File: src/rtl/alu.sv
// Registered 8-bit signed two-bank ALU; result c updates one clock after inputs are sampled.
// Latency: 1 cycle (posedge clk). No handshake: ALU_en=0 or a NULL opcode holds c.
// Backpressure: none; the block accepts a new operation every cycle.
module alu (
  input  logic       clk,
  input  logic       rst_n,
  input  logic       ALU_en,
  input  logic       a_en,
  input  logic       b_en,
  input  logic [2:0] a_op,
  input  logic [1:0] b_op,
  input  logic [7:0] A,
  input  logic [7:0] B,
  output logic [7:0] c
);

  logic [7:0] c_nxt;

  // Every path not explicitly computing a result falls back to holding c.
  always_comb begin
    c_nxt = c;
    if (ALU_en) begin
      case ({a_en, b_en})
        2'b10: begin
          case (a_op)
            3'd0:    c_nxt = A + B;
            3'd1:    c_nxt = A - B;
            3'd2:    c_nxt = A ^ B;
            3'd3:    c_nxt = A & B;
            3'd4:    c_nxt = A & B;
            3'd5:    c_nxt = A | B;
            3'd6:    c_nxt = ~(A ^ B);
            default: c_nxt = c;
          endcase
        end
        2'b01: begin
          case (b_op)
            2'd0:    c_nxt = ~(A & B);
            2'd1:    c_nxt = A + B;
            2'd2:    c_nxt = A + B;
            default: c_nxt = c;
          endcase
        end
        2'b11: begin
          case (b_op)
            2'd0:    c_nxt = A ^ B;
            2'd1:    c_nxt = ~(A ^ B);
            2'd2:    c_nxt = A - 8'd1;
            default: c_nxt = B + 8'd2;
          endcase
        end
        default: c_nxt = c;
      endcase
    end
  end

  always_ff @(posedge clk or negedge rst_n) begin
    if (!rst_n) c <= 8'h00;
    else        c <= c_nxt;
  end

endmodule

File: config.mk
export PLATFORM = asap7
export DESIGN_NAME = alu
export DESIGN_NICKNAME = d
export VERILOG_FILES = /design/src/rtl/alu.sv
export SDC_FILE = /design/constraint.sdc
export NUM_CORES = 1
export LEC_CHECK = 0
export CORE_ASPECT_RATIO = 2
export CORE_MARGIN = 0.5
export CORE_UTILIZATION = 40
export CORNER = BC
export DETAILED_ROUTE_END_ITERATION = 10
export DONT_BUFFER_PORTS = 1
export GPL_ROUTABILITY_DRIVEN = 0
export SLEW_MARGIN = 20
export SYNTH_ARGS = -nofsm -noshare
export SYNTH_HDL_FRONTEND = slang
export SYNTH_SLANG_ARGS = --single-unit
File: constraint.sdc
# times in ps, capacitances in fF
create_clock -name clk -period 340 [get_ports clk]
set_input_delay 85 -clock clk [delete_from_list [all_inputs] [get_ports clk]]
set_output_delay 85 -clock clk [all_outputs]
set_load 1 [all_outputs]
==> out/metrics.cfg, run 1 <==
[detailed_routing]
vias = 3031
wl_per_cell_um = 2.30
antenna_left = 0
drtPass1Iterations = 3
drtIter0Drc = 60
drc = 0
routed_via_density = 7.30
drt-total-wl_um = 953

[layout]
layout_commonest_cell = INVx1
num-nets-final = 348
final_cell_mix = INVx1, AO21x1, NAND2x1
layout.cells.non_filler = 415
multi_input_area_sq_um = 29.2
fillers = 513
largest-register = c
layout-drive-gt1-share_pct = 34.7
insertedDiodeCount = 0
area_delta_synth_final_pct = 3.55
register_area_sq_um = 3.03
reg_top3 = c (8)
largest_register_ff_count = 8

[synth]
yosysSeqAreaShare_pct = 8.40
synth_compound_area_share_pct = 33.6
yosysUniqueCellTypes = 35
synth_cells = 333
ys_seq_elements = 8
synth_top_area_cell = DFFASRHQNx1
synth_fa_ha_area_share_pct = 6.06
synth_comb_area_leader = compound AO/OA/AOI/OAI gates
synth_area_sq_um = 36.1
synthXorXnorAreaFrac_pct = 13.4
yosys_warnings = 1
synth.avg_cell_area_sq_um = 0.108
synth_area_leaders = DFFASRHQNx1, XNOR2x2, AO21x1
synth-simple-area-share_pct = 27.9
synth.top_cell.area_share_pct = 8.40

[clocking]
clock-sinks = 8
clk_path_buf_depth = 2
cts_tree = built
cts_made_buffers = 3
postCtsSetupBuffers = 0
clockRootBuffer = BUFx4
clk_pin_slew_worst_paths_ps = 9
insertion_delay_ps = 34
h-tree-depth = 1
cts_resized = 0
postCtsHoldBufs = 0

[global_route]
grt_first_pass_wirelength_um = 1450
track_usage_pct = 10.5
gr-total-overflow = 0
grt_pass1_vias = 2783
grt_max_degree = 27

[die]
die_area_sq_um = 111
die_y_um = 14.4
start_util_pct = 41.1
ioPinCount = 34
dieWidth_um = 7.72
num_rows = 49
core_area_sq_um = 87.9

[placed_design]
dp_hpwl_um = 768
dpl_worst_slack_ps = 34.1
portBuffers = 0
dp_cells = 412

[timing]
fin_crit_sh_pct = 80.2
relSlewSlack_pct = 68.8
clock_skew_ps = 0
worst_slack_ps = 67.5
slew_violations = 0
fmax_mhz = 3670
rsz0062_at_grt = false
final-hold-violation-count = 0
worstMarginPinSlew_ps = 99.7
final-setup-viol-count = 0
period_minus_slack_ps = 273
fin_tns_setup_ps = 0

[worst_hold_path]
hold_path.class = in2async

[outcome]
status = finished, final reports clean

[power_and_ir_drop]
irDropWorstVdd_mv = 0.973
p_per_area_nw_per_um2 = 6090
finalPower_uw = 228
p_leak_uw = 0.0232

[critical_path]
worst_setup_path_end_kind = register
path_cells = INVx1 -> AND2x2 -> FAx1 -> INVx1 -> FAx1 -> MAJx2 -> MAJx2 -> AO21x1 -> XOR2x2 -> AO32x1 -> OA31x2
path_max_fanout = 9
required_ps = 361
slowest_delay_ps = 25
cp_slowest_cell = MAJx2
crit_type = in2reg
critical_path_buf_inv_count = 2
crit_family = adder cells
arrival_ps = 293
cp-start-kind = input pin

[job]
maxCapViolCount = 0

metal layers:
layer | track usage [%] | wire length, um | up-vias
M1 | - | - | 1139
M2 | 18.4 | 276 | 1673
M3 | 26.7 | 562 | 186
M4 | 1.49 | 71 | 33
M5 | 3.11 | 43 | 0
M6 | 0 | 0 | 0
M7 | 0 | 0 | -
synthesized netlist by cell type, drive strengths merged:
| master | number |
|---|---|
| NAND2 | 26 |
| AND4 | 2 |
| OA31 | 3 |
| AO221 | 11 |
| AO222 | 3 |
| AO22 | 7 |
| OR4 | 8 |
| AND5 | 1 |
| OA21 | 20 |
| AND2 | 22 |
| XNOR2 | 19 |
| OA211 | 8 |
| NOR2 | 12 |
| OR5 | 1 |
| AOI21 | 3 |
| XOR2 | 11 |
| AOI22 | 2 |
| MAJ | 12 |
| NOR3 | 1 |
| DFFASRHQN | 8 |
| AND3 | 19 |
| OAI21 | 5 |
| OR3 | 11 |
| OR2 | 9 |
| AO21 | 30 |
| AOI221 | 1 |
| TIEHI | 1 |
| BUF | 27 |
| AO32 | 12 |
| INV | 35 |
| FA | 3 |
cell families after synthesis:
| family | count (synthesis) |
|---|---|
| flops | 8 |
| xor+xnor | 30 |
| fa+ha+maj | 15 |
| other cells | 1 |
| buf+inv | 62 |
| compound gates | 105 |
| simple gates | 112 |
final timing paths:
kind | start | endpoint | slack (ps) | cells past startpoint
worst min register to register | c[1] | c[1] | 49 | 2
worst min-delay path | rst_n | c[0] | 32 | 0
min in group clk | c[1] | c[1] | 49 | 2
max in group asynchronous | rst_n | c[5] | 297 | 0
worst max register to register | c[7] | c[7] | 249 | 2
worst max-delay path | A[0] | c[7] | 67 | 11
cell type report:
| type | instances | area share, % |
|---|---|---|
| tie | 8 | 0.936 |
| sequential | 8 | 8.11 |
| inverter | 35 | 4.10 |
| multi-input combinational | 262 | 78.2 |
| clock buffer | 3 | 0.819 |
| tap | 98 | 7.64 |
| timing repair buffer | 1 | 0.234 |
where the power goes:
group | switching, uW | total [uW] | internal (uW) | leakage, uW
logic | 64.9 | 149 | 84.4 | 0.0220
registers | 5.22 | 46.6 | 41.4 | 0.000974
clock network | 10.9 | 31.9 | 21.0 | 0.000228
per-stage QoR:
stage          area [sq um]  hold slack, ps  util [%]
6_report               37.4            32.2      42.5
5_1_grt                37.4            31.4      42.5
4_1_cts                37.4            32.1      42.5
3_5_place_dp           37.1            48.1      42.2
3_3_place_gp           37.1            48.2      42.2
2_1_floorplan          36.4            46.9         -
worst register-to-register path, stage by stage, from the launching register on:
cell         delay, ps
DFFASRHQNx1         44
NAND2x1             13
OA31x2              22
Power figures use the tool's default switching activity.
==> run 2, diff against run 1 <==
==> constraint.sdc (replaced) <==
# times in ps, capacitances in fF
create_clock -name clk -period 220 [get_ports clk]
set_input_delay 55 -clock clk [delete_from_list [all_inputs] [get_ports clk]]
set_output_delay 55 -clock clk [all_outputs]
set_load 1 [all_outputs]
==> out/metrics.cfg, run 2 (synthesized netlist as in run 1, its figures left out) <==
[timing]
fmax_mhz = 4430
rsz0062_at_grt = true
worst_slack_ps = -5.66  ; -73.1 ps
final-setup-viol-count = 1  ; +1
fin_crit_sh_pct = 103
worstMarginPinSlew_ps = 43.1  ; -56.6 ps
clock_skew_ps = 0  ; unchanged
slew_violations = 0  ; unchanged
period_minus_slack_ps = 226
final-hold-violation-count = 0  ; unchanged
relSlewSlack_pct = 86.5  ; +18 points
fin_tns_setup_ps = -5.66  ; -5.66 ps
timing.hold.ws_ps = 1.77  ; -30.4 ps

[die]
dieWidth_um = 7.72  ; unchanged
ioPinCount = 34  ; unchanged
core_area_sq_um = 87.9  ; unchanged
die_area_sq_um = 111  ; unchanged
die_y_um = 14.4  ; unchanged
start_util_pct = 41.1  ; unchanged
num_rows = 49  ; unchanged

[global_route]
grt_pass1_vias = 2832  ; +1.8%
grt_max_degree = 27  ; unchanged
gr-total-overflow = 0  ; unchanged
grt_first_pass_wirelength_um = 1480  ; +2.3%
track_usage_pct = 10.8  ; +0.28 points

[critical_path]
path_cells = INVx5 -> AND2x4 -> FAx1 -> INVx1 -> FAx1 -> MAJx2 -> MAJx2 -> AO21x1 -> XOR2x2 -> AO32x1 -> OA31x2
worst_setup_path_end_kind = register
arrival_ps = 246  ; -47 ps
critical_path_buf_inv_count = 2  ; unchanged
r2r-start = c[7]
cp_slowest_cell = MAJx2
r2r-end = c[7]
crit_type = in2reg
worst-path-stages = 11  ; unchanged
crit_family = adder cells
required_ps = 241  ; -120 ps
path_max_fanout = 9  ; unchanged
r2r_slack_ps = 129  ; -119 ps
slowest_delay_ps = 25  ; about the same
r2r_cells = 2  ; unchanged
cp-start-kind = input pin

[placed_design]
portBuffers = 0  ; unchanged
dp_hpwl_um = 796  ; +3.7%

[clocking]
clockRootBuffer = BUFx4
h-tree-depth = 1  ; unchanged
cts_resized = 0  ; unchanged
cts_tree = built
clk_pin_slew_worst_paths_ps = 9  ; about the same
cts_made_buffers = 3  ; unchanged
postCtsHoldBufs = 0  ; unchanged
clk_path_buf_depth = 2  ; unchanged
clock-sinks = 8  ; unchanged
insertion_delay_ps = 34  ; about the same

[detailed_routing]
wl_m4_um = 80  ; +13%
drc = 0  ; unchanged
wl_per_cell_um = 2.24  ; -2.5%
drtPass1Iterations = 4  ; +1
drtIter0Drc = 55  ; -8.3%
antenna_left = 0  ; unchanged
routed_via_density = 7.20  ; -1.4%
routed-wl-m3_um = 606  ; +7.8%
drt-m2-wl_um = 273  ; -1.1%
drt-total-wl_um = 985  ; +3.4%
vias = 3168  ; +4.5%

[power_and_ir_drop]
p_leak_uw = 0.0251  ; +8.1%
comb_power_share_pct = 67.2  ; +1.7 points
clockPowerShare_pct = 13.5  ; -0.5 points
power_switching_uw = 131  ; +62%
p_per_area_nw_per_um2 = 9410  ; +54%
irDropWorstVdd_mv = 1.39  ; +43%
swShare_pct = 35.1  ; -0.46 points
cellInternalPower_uw = 242  ; +65%
seqPwrFrac_pct = 19.3  ; -1.2 points
finalPower_uw = 374  ; +64%

[layout]
multi_input_area_sq_um = 29.3  ; +0.20%
area_delta_synth_final_pct = 9.98
layout-drive-gt1-share_pct = 40.1  ; +5.4 points
layout_commonest_cell = INVx1
final_cell_mix = INVx1, AO21x1, NAND2x1, BUFx3, AND2x2
num-nets-final = 373  ; +7.2%
register_area_sq_um = 3.03  ; unchanged
fillers = 492  ; -4.1%
post-route-util_pct = 45.2  ; +2.6 points
insertedDiodeCount = 0  ; unchanged
largest-register = c
largest_register_ff_count = 8  ; unchanged
reg_top3 = c (8)

[outcome]
violations = setup timing
status = finished, violations left

[job]
maxCapViolCount = 0  ; unchanged

[worst_hold_path]
hold_path.class = in2async

run 2: changes by cell type in the layout (fill, tap and decap cells not counted), sizes merged:
cell	previous run	this run
BUF	4	29
run 2: area by class of cell:
type	instances	area share, %
Tap cell	98	7.20
Sequential cell	8	7.64
Clock buffer	3	0.771
Tie cell	8	0.881
Multi-Input combinational cell	262	73.7
Inverter	35	4.04
Timing Repair Buffer	26	5.73
run 2: worst reg2reg max path, stage delays in order (launching register included):
cell,delay [ps]
DFFASRHQNx1,44
NAND2x1,13
OA31x2,21
run 2: how the worst max path moves through the flow:
| stage | endpoint | startpoint | slack [ps] |
|---|---|---|---|
| 5_1_grt | c[7] | A[0] | -9 |
| 3_3_place_gp | c[7] | A[0] | -49 |
| 2_1_floorplan | c[7] | A[0] | -72 |
| 3_5_place_dp | c[7] | A[0] | -51 |
| 6_report | c[7] | A[0] | -6 |
| 4_1_cts | c[7] | A[0] | -3 |
run 2: timing repair:
action	in CTS	in global routing
setup endpoints to repair	2	2
pin swaps	3	1
hold endpoints to repair	0	0
setup buffers	0	0
run 2: stage by stage:
stage | setup WS (ps) | std cells | instance area, sq um
2_1_floorplan | -72.5 | 340 | 36.7
3_3_place_gp | -48.8 | 437 | 39.4
4_1_cts | -3.33 | 440 | 39.7
3_5_place_dp | -50.7 | 437 | 39.4
5_1_grt | -8.72 | 440 | 39.7
6_report | -5.66 | 440 | 39.7
run 2: per-layer routing:
metal	vias up	track usage, %	share of wire (%)
M2	1744	18.6	28
M5	0	1.72	2.5
M1	1189	-	-
M3	202	28.5	62
M6	0	0	0
M4	33	1.83	8.1
M7	-	0	0
run 2: power groups by stage:
stage	Clock [uW]	Combinational [uW]	Sequential (uW)
5_1_grt	54.7	259	73.0
6_report	50.3	251	72.1
3_5_place_dp	0	250	73.2
3_3_place_gp	0	249	73.0
4_1_cts	51.7	250	72.4
2_1_floorplan	0	243	72.0
